**src/rtl/mem_arbiter.sv**
```systemverilog
// Two-requester memory arbiter: DMA has priority, with a CPU anti-starvation override.
// One transfer at a time goes to a registered memory port, and a WAIT-state timeout aborts stalled transfers.
module mem_arbiter #(
  parameter int unsigned STARVE_LIMIT = 4,
  parameter int unsigned TIMEOUT      = 64
) (
  input  logic        clk,
  input  logic        rst_n,
  input  logic        cpu_req,
  input  logic [31:0] cpu_addr,
  input  logic [31:0] cpu_wdata,
  input  logic [1:0]  cpu_width,
  input  logic        cpu_we,
  output logic        cpu_ack,
  output logic [31:0] cpu_rdata,
  output logic        cpu_err,
  input  logic        dma_req,
  input  logic [31:0] dma_addr,
  input  logic [31:0] dma_wdata,
  input  logic [1:0]  dma_width,
  input  logic        dma_we,
  output logic        dma_ack,
  output logic [31:0] dma_rdata,
  output logic        dma_err,
  output logic [31:0] mem_addr,
  output logic [31:0] mem_wdata,
  output logic [1:0]  mem_width,
  output logic        mem_read,
  output logic        mem_write,
  input  logic [31:0] mem_rdata,
  input  logic        mem_ok,
  output logic        owner,
  output logic        busy
);

  // state | meaning
  // IDLE  | sample requests, latch winner onto the mem_* port
  // ISSUE | strobe asserted, mem_ok ignored
  // WAIT  | strobe held until mem_ok or timeout
  // DONE  | owner ack (and err) pulse, strobes low
  typedef enum logic [1:0] {IDLE, ISSUE, WAIT, DONE} state_t;

  localparam logic [3:0] STARVE_MAX = 4'(STARVE_LIMIT);
  localparam logic [7:0] TMO_LOAD   = 8'(TIMEOUT);

  state_t     state;
  logic [3:0] starve_cnt;
  logic [7:0] tmo_cnt;
  logic       cpu_wins;

  assign cpu_wins = cpu_req && (!dma_req || starve_cnt == STARVE_MAX);

  always_ff @(posedge clk or negedge rst_n) begin
    if (!rst_n) begin
      state      <= IDLE;
      starve_cnt <= 4'd0;
      tmo_cnt    <= 8'd0;
      cpu_ack    <= 1'b0;
      dma_ack    <= 1'b0;
      cpu_err    <= 1'b0;
      dma_err    <= 1'b0;
      cpu_rdata  <= 32'd0;
      dma_rdata  <= 32'd0;
      mem_addr   <= 32'd0;
      mem_wdata  <= 32'd0;
      mem_width  <= 2'd0;
      mem_read   <= 1'b0;
      mem_write  <= 1'b0;
      owner      <= 1'b0;
      busy       <= 1'b0;
    end else begin
      cpu_ack <= 1'b0;
      dma_ack <= 1'b0;
      cpu_err <= 1'b0;
      dma_err <= 1'b0;
      case (state)
        IDLE: begin
          if (!cpu_req)
            starve_cnt <= 4'd0;
          if (cpu_req || dma_req) begin
            if (cpu_wins) begin
              mem_addr   <= cpu_addr;
              mem_wdata  <= cpu_wdata;
              mem_width  <= cpu_width;
              mem_read   <= ~cpu_we;
              mem_write  <= cpu_we;
              owner      <= 1'b0;
              starve_cnt <= 4'd0;
            end else begin
              mem_addr  <= dma_addr;
              mem_wdata <= dma_wdata;
              mem_width <= dma_width;
              mem_read  <= ~dma_we;
              mem_write <= dma_we;
              owner     <= 1'b1;
              // CPU lost while waiting: count toward its forced grant
              if (cpu_req && starve_cnt < STARVE_MAX)
                starve_cnt <= starve_cnt + 4'd1;
            end
            tmo_cnt <= TMO_LOAD;
            busy    <= 1'b1;
            state   <= ISSUE;
          end
        end
        ISSUE: state <= WAIT;
        WAIT: begin
          if (mem_ok) begin
            if (mem_read) begin
              if (owner) dma_rdata <= mem_rdata;
              else       cpu_rdata <= mem_rdata;
            end
            mem_read  <= 1'b0;
            mem_write <= 1'b0;
            cpu_ack   <= ~owner;
            dma_ack   <= owner;
            state     <= DONE;
          end else if (tmo_cnt == 8'd1) begin
            if (owner) dma_rdata <= 32'd0;
            else       cpu_rdata <= 32'd0;
            mem_read  <= 1'b0;
            mem_write <= 1'b0;
            cpu_ack   <= ~owner;
            dma_ack   <= owner;
            cpu_err   <= ~owner;
            dma_err   <= owner;
            state     <= DONE;
          end else begin
            tmo_cnt <= tmo_cnt - 8'd1;
          end
        end
        DONE: begin
          tmo_cnt <= 8'd0;
          busy    <= 1'b0;
          state   <= IDLE;
        end
        default: state <= IDLE;
      endcase
    end
  end

endmodule

```
**config.mk**
```make
export PLATFORM = ihp-sg13g2
export DESIGN_NAME = mem_arbiter
export DESIGN_NICKNAME = d
export VERILOG_FILES = /design/src/rtl/mem_arbiter.sv
export SDC_FILE = /design/constraint.sdc
export NUM_CORES = 1
export LEC_CHECK = 0
export ABC_AREA = 1
export BUFFER_PORTS_ARGS = -buffer_cell sg13g2_buf_2
export CAP_MARGIN = 20
export CORE_ASPECT_RATIO = 1.2
export CORE_MARGIN = 17
export CORE_UTILIZATION = 40
export CTS_BUF_LIST = sg13g2_buf_4 sg13g2_buf_8
export CTS_CLUSTER_DIAMETER = 80
export CTS_CLUSTER_SIZE = 5
export DETAILED_ROUTE_END_ITERATION = 7
export GPL_TIMING_DRIVEN = 0
export MAX_ROUTING_LAYER = Metal4
export PLACE_DENSITY = 0.71
export RECOVER_POWER = 25
export SLEW_MARGIN = 20
export SYNTH_ARGS = -nofsm -noshare
export SYNTH_HDL_FRONTEND = slang
export SYNTH_SLANG_ARGS = --single-unit
```
**constraint.sdc**
```tcl
create_clock -name clk -period 1.5 [get_ports clk]
set_clock_uncertainty 0.1 [all_clocks]
set_input_delay 0.3 -clock clk [delete_from_list [all_inputs] [get_ports clk]]
set_output_delay 0.3 -clock clk [all_outputs]
set_load 0.03 [all_outputs]
```
Word-level counts from Yosys, hierarchy flattened
Cells that the tools add are included.
Widths: inputs -> output; s select.
{"block": "classes", "addsub": 2, "n_lt_le_gt_ge": 1, "eq_ne": 10, "mux": 46, "bitwise": 3, "n_reduce_logical": 17}
{"op": "$mux 32", "count": 12}
{"op": "$mux 8", "count": 3}
{"op": "$pmux 8 s3", "count": 1}
{"op": "$mux 1", "count": 18}
{"op": "$mux 4", "count": 4}
{"op": "$reduce_and 4->1", "count": 3}
{"op": "$eq 8x1->1 const B", "count": 1}
{"op": "$mux 2", "count": 4}
{"op": "$ne 2x2->1 const B", "count": 4}
{"op": "$pmux 2 s4", "count": 1}
{"op": "$sub 8x1->8 const B", "count": 1}
{"op": "$pmux 1 s2", "count": 3}
{"op": "$reduce_and 2->1", "count": 3}
{"op": "$reduce_bool 2->1", "count": 3}
{"op": "$add 4x1->4 const B", "count": 1}
{"op": "$eq 2x2->1 const B", "count": 2}
{"op": "$eq 4x3->1 const B", "count": 1}
{"op": "$lt 4x3->1 const B", "count": 1}
{"op": "$ne 3x3->1 const B", "count": 1}
{"op": "$not 1->1", "count": 3}
{"op": "$reduce_and 3->1", "count": 1}
{"op": "$reduce_bool 3->1", "count": 1}
{"op": "$eq 2x1->1 const B", "count": 1}
{"op": "$logic_and 1x1->1", "count": 2}
{"op": "other kinds (3)", "count": 4}
{"block": "word_totals", "register_bits": 152, "output_inout_bits": 138, "elab_cells": 95}

Logic depth before layout (Yosys ltp)
Gate-level depths: netlist of the first run.
{"block": "logic_depth", "word_depth": 6, "ltp_mapped": 11, "depth_no_buf": 10}

Worst setup path after synthesis of the first run
OpenSTA, ideal clock, no wires.
{"block": "synth_path", "kind": "register to register", "from": "register tmo_cnt[0]", "to": "register cpu_rdata[0]", "arrival_time_ps": 906, "t_required_ps": 1272, "setup_slack_ps": 365, "stages_incl_launch_ff": 11, "synth_period_minus_slack_ps": 1135, "path_cell_list": "dfrbpq_1 -> inv_4 -> nor2_2 -> nand2_2 -> nor2_2 -> nor2_2 -> inv_4 -> nand3_1 -> buf_8 -> buf_16 -> o21ai_1"}
{"block": "synth_between", "elab_chain_cells": 3}
{"element": "from (decl)", "line_no": "48", "text": "logic [7:0] tmo_cnt;"}
{"element": "from (signal assigned)", "line_no": "128", "text": "tmo_cnt <= tmo_cnt - 8'd1;"}
{"element": "$eq 8x1->1", "line_no": "117", "text": "end else if (tmo_cnt == 8'd1) begin"}
{"element": "$reduce_bool 2->1 (no source line)"}
{"element": "$reduce_and 4->1 (no source line)"}
{"element": "to (signal assigned)", "line_no": "110", "text": "else cpu_rdata <= mem_rdata;"}
{"element": "to (decl)", "line_no": "15", "text": "output logic [31:0] cpu_rdata,"}
No other way between the ends.
A chain may end at the register's enable or synchronous reset.

Final worst setup path of the first run
{"block": "layout_path", "from": "register state[0]", "to": "register mem_addr[30]"}
{"block": "layout_between", "elab_chain_cells": 2}
{"element": "from (decl)", "line_no": "46", "text": "state_t state;"}
{"element": "from (signal assigned)", "line_no": "55", "text": "state <= IDLE;"}
{"element": "from (signal assigned)", "line_no": "102", "text": "state <= ISSUE;"}
{"element": "from (signal assigned)", "line_no": "105", "text": "ISSUE: state <= WAIT;"}
{"element": "$logic_not 2->1", "line_no": "76", "text": "case (state)"}
{"element": "$reduce_and 2->1 (no source line)"}
{"element": "to (signal assigned)", "line_no": "82", "text": "mem_addr <= cpu_addr;"}
{"element": "to (signal assigned)", "line_no": "90", "text": "mem_addr <= dma_addr;"}
{"element": "to (decl)", "line_no": "25", "text": "output logic [31:0] mem_addr,"}
No other way between the ends.

==> impl_metrics.ini, run 1 <==
[hold_path]
hold_depth = 3
min_path_type = in2reg
holdPathEnd = cpu_rdata[28]
hp-start = mem_rdata[28]

[setup_path]
worstPathMaxFanout = 8
cp-start-kind = register
endpoint_kind = register
rr_startpoint = state[0]
cp_slowest_cell = dfrbpq_1
required_ns = 1.58
r2r_cells = 12
rr_endpoint = mem_addr[30]
path_cells = buf_8, inv_2, nand2_1, nor2_1, buf_8, inv_4, buf_4, buf_2, buf_2, buf_2, nand2_1, o21ai_1
path_buf_inv = 8
critical_path.top_delay_family = buffers and inverters
critPathKind = reg2reg
crit_path_max_incr_delay_ns = 0.18
cpMostUsedCell = buf_2
crit_arrival_ns = 1.50
r2r_slack_ns = 0.08

[detailed_routing]
routed_wl_um = 36900
vias = 6893
routedLengthmetal2_um = 18400
antenna_left = 0
drtPass1Iterations = 4
drc = 0
vias_per_cell = 5.49
wl_metal3_um = 17900
dr_wl_metal4_um = 579
routedWlPerCell_um = 29.4
drt_iter0_markers = 376

[synth]
yosys_warnings = 1
synth_cells = 813
seq_area_frac_synth_pct = 55.7
ys_ff_latch = 152
syn_nets = 984
avgSynthCellArea_um2 = 16.4
synth_cell_type_count = 27
synth_area_mm2 = 0.0134

[timing]
tightest_slew_ns = 0.257
drv_fanout = 1
setup_viol = 0
setup_slack_ns = 0.0844
drv_slew = 0
finalCriticalPeriod_ns = 1.42
clock.fmax_mhz = 706
whs_ns = 0.0933
finalHoldViolCount = 0
relSlewSlack_pct = 89.8
min_period_over_period_pct = 94.4

[die]
io_pins = 309
row_count = 52
die_h_um = 234
dieArea_mm2 = 0.0470
start_util_pct = 40.8
dieWidth_um = 201
core_mm2 = 0.0327
num_tap_cells = 0

[clock_network]
insertion_delay_ns = 0.30
cts_sinks = 152
clk_path_buf_depth = 3
cts_tree = done
cts.clk_slew.worst_paths_ns = 0.03
cts_made_buffers = 49
clockRootBuffer = buf_8
htree_levels = 5

[placed_design]
gp_congestion = 0.817
io_buffers = 307
place_ws_ns = -0.583
hpwlAfterDp_um = 30100

[global_route]
antenna_found_initial = 0
grt_max_degree = 17
overflow = 0
grtUsageTotal_pct = 14.0
grt_pass1_vias = 7106
grt_first_pass_wirelength_um = 53100

[run_status]
status = finished, violations left
violations = fanout limit

[cells_and_area]
nFillCells = 1818
drive_above_1_share_pct = 35.7
final_core_util_pct = 55.3
area_delta_synth_final_pct = 35.5
antennaDiodeCount = 0
final_nets = 1420

[flow_run]
cap_violations = 0

[power]
p_total_uw = 18600
irDropWorstVdd_v = 0.0262
leakage_uw = 1.05
p_per_area_mw_per_mm2 = 1030
[cell usage after synthesis, drive strengths merged]
| cell type | n | area (µm²) |
|---|---|---|
| xnor2 | 3 | 43.5 |
| dlygate4sd2 | 3 | 43.5 |
| nand4 | 4 | 43.5 |
| a22oi | 2 | 21.7 |
| a21o | 1 | 12.7 |
| nand2 | 255 | 1860 |
| nor2 | 87 | 653 |
| nand2b | 69 | 626 |
| o21ai | 143 | 1300 |
| a21oi | 6 | 54.4 |
| inv | 23 | 154 |
| nand3 | 9 | 81.6 |
| nor2b | 2 | 18.1 |
| xor2 | 1 | 14.5 |
| nand3b | 2 | 25.4 |
| buf | 47 | 929 |
| nor3 | 2 | 18.1 |
| and2 | 2 | 18.1 |
| dfrbpq | 152 | 7450 |
[cell families after synthesis]
group / Yosys count / synth area share, %
buf+inv: 73 / 8.43
flops: 152 / 55.7
simple gates: 432 / 25.0
compound gates: 152 / 10.4
xor+xnor: 4 / 0.434
[worst register-to-register path: cells and delay by family (launching register included)]
family / cells / stage delay [ns]
and+or+nand+nor: 3 / 0.26
buffers and inverters: 8 / 0.71
AOI/OAI and AO/OA: 1 / 0.05
DFF: 1 / 0.18
[how the worst max path moves through the flow]
stage | startpoint | end | slack [ns] | cells after the start
6_report | state[0] | mem_addr[30] | 0.08 | 12
5_1_grt | state[0] | mem_wdata[5] | -0.03 | 12
4_1_cts | tmo_cnt[1] | dma_rdata[13] | 0.003 | 12
3_5_place_dp | mem_ok | cpu_rdata[19] | -0.58 | 11
3_3_place_gp | rst_n | cpu_rdata[13] | -1.05 | 1
2_1_floorplan | tmo_cnt[0] | cpu_rdata[0] | 0.37 | 10
[registers in the layout, indices dropped and copies added, names as in the netlist]
name	flops
cpu_rdata	32
mem_read	1
starve_cnt	4
mem_width	2
busy	1
state	2
mem_write	1
mem_wdata	32
dma_ack	1
dma_err	1
cpu_ack	1
tmo_cnt	8
dma_rdata	32
owner	1
mem_addr	32
cpu_err	1
[timing repair]
item                       4_1_cts  5_1_grt
setup buffers                    2        2
pin swaps                        2        5
hold buffers                     0        0
setup endpoints to repair      131      103
resized for setup               30       24
[layer usage]
| metal | vias to the layer above | global-route usage (%) | share of wire [%] |
|---|---|---|---|
| Metal4 | 0 | 0 | 1.6 |
| Metal2 | 3157 | 24.0 | 50 |
| Metal5 | - | - | 0 |
| Metal1 | 3607 | - | - |
| Metal3 | 129 | 17.3 | 49 |
[power by group]
part | internal, µW | switching [µW]
clock network | 2400 | 1280
logic | 2290 | 3910
registers | 8070 | 649
[through the flow]
stage	setup TNS, ns	std cells	cell area [µm²]
finish	0	1255	18100
global route	-0.195	1255	18100
CTS	0	1252	18000
detailed placement	-54.04	1193	16700
global placement	-152.85	1120	16100
floorplan	0	813	13400
[layout make-up]
cell class,count,area [µm²],share of cell area [%]
clock inverter,8,43.5,0.241
clock buffer,49,1160,6.38
multi-input combinational,588,4800,26.5
sequential,152,7450,41.2
buffer,50,982,5.42
inverter,23,156,0.862
timing repair buffer,385,3510,19.4
[cells in the final DEF, fill, tap and decap left out, types with 4 or more instances in the layout]
master / count
buf_4: 28
buf_8: 62
a21oi_1: 6
nand2_1: 251
nor2_1: 78
buf_16: 8
buf_2: 327
nand2_2: 4
inv_4: 5
nor2_2: 9
o21ai_1: 143
inv_1: 24
dfrbpq_1: 149
nand3_1: 9
nand2b_1: 69
nand4_1: 4
buf_1: 56
(Power assumes the default switching activity.)
==> run 2: changes to the inputs <==
Settings changed: CTS_BUF_LIST sg13g2_buf_4 sg13g2_buf_8 to not set.
==> impl_metrics.ini, run 2 (synthesized netlist as in run 1, its figures left out) <==
[detailed_routing]
drc = 0
routed_wl_um = 37200
vias_per_cell = 5.50
antenna_left = 0
drt_iter0_markers = 353
routedWlPerCell_um = 29.6
drtPass1Iterations = 4
vias = 6925

[timing]
tightest_slew_ns = 0.273
finalSetupTns_ns = 0
setup_slack_ns = 0.0771
drv_fanout = 1
min_period_over_period_pct = 94.9
finalCriticalPeriod_ns = 1.42
whs_ns = 0.0283
drv_slew = 0
relSlewSlack_pct = 89.1
finalHoldViolCount = 0
clock.fmax_mhz = 703
setup_viol = 0

[setup_path]
path_buf_inv = 6
critical_path.top_delay_family = buffers and inverters
critPathKind = reg2reg
cp-start-kind = register
cpMostUsedCell = nor2_2
path_cells = inv_4, nor2_2, nand2_2, nor2_2, nor2_2, inv_4, nand3_1, buf_8, buf_8, buf_16, buf_2, o21ai_1
required_ns = 1.63
r2r_slack_ns = 0.08
rr_startpoint = tmo_cnt[0]
worstPathMaxFanout = 8
crit_path_max_incr_delay_ns = 0.21
crit_arrival_ns = 1.55
rr_endpoint = dma_rdata[28]
cp_slowest_cell = dfrbpq_2
endpoint_kind = register
r2r_cells = 12

[die]
dieArea_mm2 = 0.0470
io_pins = 309
row_count = 52
core_mm2 = 0.0327
dieWidth_um = 201
num_tap_cells = 0
die_h_um = 234
start_util_pct = 40.8

[cells_and_area]
antennaDiodeCount = 0
drive_above_1_share_pct = 35.7
mostFrequentLayoutCell = buf_2
final_nets = 1423
nFillCells = 1779
area_delta_synth_final_pct = 38.3
layout_common_cells = 331 x buf_2, 251 x nand2_1, 149 x dfrbpq_1
design_area_mm2 = 0.0185

[hold_path]
hp-start = mem_rdata[19]
holdPathEnd = cpu_rdata[19]
min_path_type = in2reg
hold_depth = 3

[run_status]
violations = fanout limit
status = finished, violations left

[clock_network]
clockRootBuffer = buf_8
cts.clk_slew.worst_paths_ns = 0.03
cts_made_buffers = 49
clk_path_buf_depth = 3
cts_sinks = 152
insertion_delay_ns = 0.37
htree_levels = 5
cts_tree = done

[power]
p_int_uw = 13500
power_frac_comb_pct = 31.8
p_seq_share_pct = 44.7
switching_share_pct = 30.7
leakage_uw = 1.04
irDropWorstVdd_v = 0.0262
p_per_area_mw_per_mm2 = 1060
p_sw_uw = 5990
power_frac_clock_pct = 23.5

[global_route]
antenna_found_initial = 0
grtUsageTotal_pct = 14.1
grt_first_pass_wirelength_um = 53400
grt_max_degree = 17
overflow = 0
grt_pass1_vias = 7094

[placed_design]
io_buffers = 307
hpwlAfterDp_um = 30100
gp_congestion = 0.817
place_ws_ns = -0.583
placed_area_mm2 = 0.0167

[flow_run]
cap_violations = 0
==> run 2: changes by cell type in the layout (fill, tap and decap cells not counted), sizes merged <==
cell,previous run,this run
dlygate4sd3,0,3
==> run 2: worst min-delay path, stage by stage <==
cell	delay, ns
buf_2	0.06
nand2_1	0.05
o21ai_1	0.05
==> run 2: stage by stage <==
| stage | cells | util [%] | power, µW |
|---|---|---|---|
| floorplan | 813 | - | 12300 |
| global placement | 1120 | 49.3 | 14600 |
| detailed placement | 1193 | 50.9 | 14900 |
| CTS | 1254 | 56.1 | 19500 |
| global route | 1258 | 56.5 | 20400 |
| finish | 1258 | 56.5 | 19500 |
==> run 2: worst max-delay path by stage <==
| stage | startpoint | to | slack [ns] | cells past startpoint |
|---|---|---|---|---|
| 2_1_floorplan | tmo_cnt[0] | cpu_rdata[0] | 0.37 | 10 |
| 4_1_cts | starve_cnt[1] | mem_wdata[12] | 0.0004 | 12 |
| 3_3_place_gp | rst_n | cpu_rdata[13] | -1.05 | 1 |
| 3_5_place_dp | mem_ok | cpu_rdata[19] | -0.58 | 11 |
| 5_1_grt | state[0] | mem_wdata[5] | -0.03 | 12 |
| 6_report | tmo_cnt[0] | dma_rdata[28] | 0.08 | 12 |
==> run 2: cell type report <==
type | instances | area [µm²] | area share, %
inverters | 23 | 156 | 0.844
plain buffers | 50 | 982 | 5.31
clock buffers | 49 | 1500 | 8.14
flip-flops and latches | 152 | 7450 | 40.3
multi-input cells | 588 | 4810 | 26.0
clock inverters | 8 | 43.5 | 0.236
repair buffers | 388 | 3540 | 19.1
==> run 2: power groups by stage <==
stage	clock, µW	combinational [µW]	sequential (µW)
finish	4590	6210	8720
global route	4810	6690	8850
CTS	4620	6180	8710
detailed placement	0	6140	8710
global placement	0	5860	8710
floorplan	0	2180	10100
==> run 2: metal layers <==
layer	routed length (µm)	track usage, %	vias up
Metal1	-	-	3609
Metal2	18800	24.1	3218
Metal3	18000	17.5	98
Metal4	435	0	0
Metal5	0	-	-
==> run 2: timing repair <==
item / in CTS / in global routing
hold buffers: 2 / 1
setup endpoints to repair: 131 / 105
pin swaps: 2 / 5
gates resized for setup: 30 / 21
setup buffers: 2 / 2
hold endpoints to repair: 2 / 1
gates cloned: 0 / 0
==> run 3: changes to the inputs <==
Settings changed: PLACE_DENSITY 0.71 to 0.67.
==> impl_metrics.ini, run 3 (synthesized netlist as in run 1, its figures left out) <==
[clock_network]
cts.clk_slew.worst_paths_ns = 0.03
clk_path_buf_depth = 3
cts_tree = done
clockRootBuffer = buf_8
insertion_delay_ns = 0.37
cts_sinks = 152
cts_made_buffers = 49
htree_levels = 5

[global_route]
grt_first_pass_wirelength_um = 54900
antenna_found_initial = 0
overflow = 0
grt_pass1_vias = 7413
grt_max_degree = 17
grtUsageTotal_pct = 14.5

[cells_and_area]
final_nets = 1427
antennaDiodeCount = 0
mostFrequentLayoutCell = buf_2
nFillCells = 1838
layout_common_cells = 296 x buf_2, 251 x nand2_1, 148 x dfrbpq_1
instances_no_fill = 1262
area_delta_synth_final_pct = 38.1
drive_above_1_share_pct = 33.0

[setup_path]
path_cells = buf_2, buf_1, buf_1, buf_1, buf_1, buf_1
cp_slowest_cell = buf_1
endpoint_kind = async pin
crit_path_max_incr_delay_ns = 0.30
crit_arrival_ns = 1.47
rr_endpoint = cpu_rdata[28]
required_ns = 1.57
cp-start-kind = input pin
rr_startpoint = tmo_cnt[0]
cpMostUsedCell = buf_1
r2r_cells = 12
critPathKind = in2async
worstPathMaxFanout = 8
r2r_slack_ns = 0.1
critical_path.top_delay_family = buffers and inverters
path_buf_inv = 6

[power]
leakage_uw = 1.03
p_int_uw = 13500
p_seq_share_pct = 44.8
power_frac_comb_pct = 31.6
switching_share_pct = 30.7
p_sw_uw = 5970
irDropWorstVdd_v = 0.0117
p_total_uw = 19400
power_frac_clock_pct = 23.7
p_per_area_mw_per_mm2 = 1050

[timing]
setup_viol = 0
setup_slack_ns = 0.0975
rsz0062_at_grt = false
finalSetupTns_ns = 0
finalHoldViolCount = 0
min_period_over_period_pct = 93.5
whs_ns = 0.0255
drv_slew = 0
relSlewSlack_pct = 89.3
clock.fmax_mhz = 713
drv_fanout = 1
tightest_slew_ns = 0.267
finalCriticalPeriod_ns = 1.40

[detailed_routing]
routedWlPerCell_um = 29.8
vias_per_cell = 5.56
drc = 0
drtPass1Iterations = 4
antenna_left = 0
routed_wl_um = 37600
dr_wl_metal4_um = 913
wl_metal3_um = 18700
routedLengthmetal2_um = 18000
drt_iter0_markers = 308
highest_layer = Metal4
vias = 7016

[placed_design]
hpwlAfterDp_um = 30300
gp_congestion = 0.789
place_ws_ns = -0.617
placed_cells = 1195
io_buffers = 307

[die]
start_util_pct = 40.8
core_mm2 = 0.0327
dieArea_mm2 = 0.0470
io_pins = 309
row_count = 52
die_h_um = 234
num_tap_cells = 0
dieWidth_um = 201

[run_status]
violations = fanout limit
status = finished, violations left

[hold_path]
hold_depth = 3
holdPathEnd = cpu_rdata[8]
hp-start = mem_rdata[8]
min_path_type = in2reg

[flow_run]
cap_violations = 0
[run 3: cell types whose count changed in the layout (fill, tap and decap cells not counted), sizes merged]
cell	previous run	this run
buf	481	486
dlygate4sd3	3	2
[run 3: cell type report]
class / instances / area, µm² / share of cell area [%]
inverters: 23 / 154 / 0.836
clock inverters: 8 / 43.5 / 0.236
multi-input cells: 588 / 4810 / 26.1
repair buffers: 392 / 3510 / 19.0
clock buffers: 49 / 1500 / 8.15
plain buffers: 50 / 982 / 5.32
flip-flops and latches: 152 / 7450 / 40.4
[run 3: metrics by stage]
| stage | utilization [%] | area (µm²) |
|---|---|---|
| 3_3_place_gp | 49.3 | 16100 |
| 2_1_floorplan | - | 13400 |
| 5_1_grt | 56.4 | 18500 |
| 3_5_place_dp | 51.0 | 16700 |
| 6_report | 56.4 | 18500 |
| 4_1_cts | 56.2 | 18400 |
[run 3: worst min-delay path, stage by stage]
cell     delay, ns
buf_2         0.06
nand2_1       0.05
o21ai_1       0.05
[run 3: what timing repair did]
item | CTS | global route
endpoints found under the hold margin | 2 | 0
gates resized for setup | 31 | 22
pin swaps | 2 | 6
hold buffers | 2 | 0
setup buffers | 2 | 6
endpoints found under the setup margin | 124 | 110
[run 3: power groups by stage]
stage | clock network, µW | logic, µW | registers (µW)
after floorplan | 0 | 2180 | 10100
after global placement | 0 | 5870 | 8710
after detailed placement | 0 | 6140 | 8720
after CTS | 4640 | 6180 | 8710
after global routing | 4830 | 6660 | 8840
final | 4600 | 6140 | 8710
[run 3: worst max path at each step]
stage               endpoint          start  depth (start not counted)  slack (ns)
6_report        mem_wdata[2]          rst_n                          6         0.1
5_1_grt         mem_addr[13]  starve_cnt[1]                         12       0.004
4_1_cts        cpu_rdata[21]     tmo_cnt[1]                         11       0.002
3_5_place_dp   cpu_rdata[21]         mem_ok                         11       -0.62
3_3_place_gp    cpu_rdata[0]          rst_n                          1       -1.08
2_1_floorplan   cpu_rdata[0]     tmo_cnt[0]                         10        0.37
[run 3: layer usage]
metal   global-route usage, %  up-vias
Metal4                 0.0744        0
Metal5                      -        -
Metal2                   24.0     3233
Metal3                   18.4      144
Metal1                      -     3639
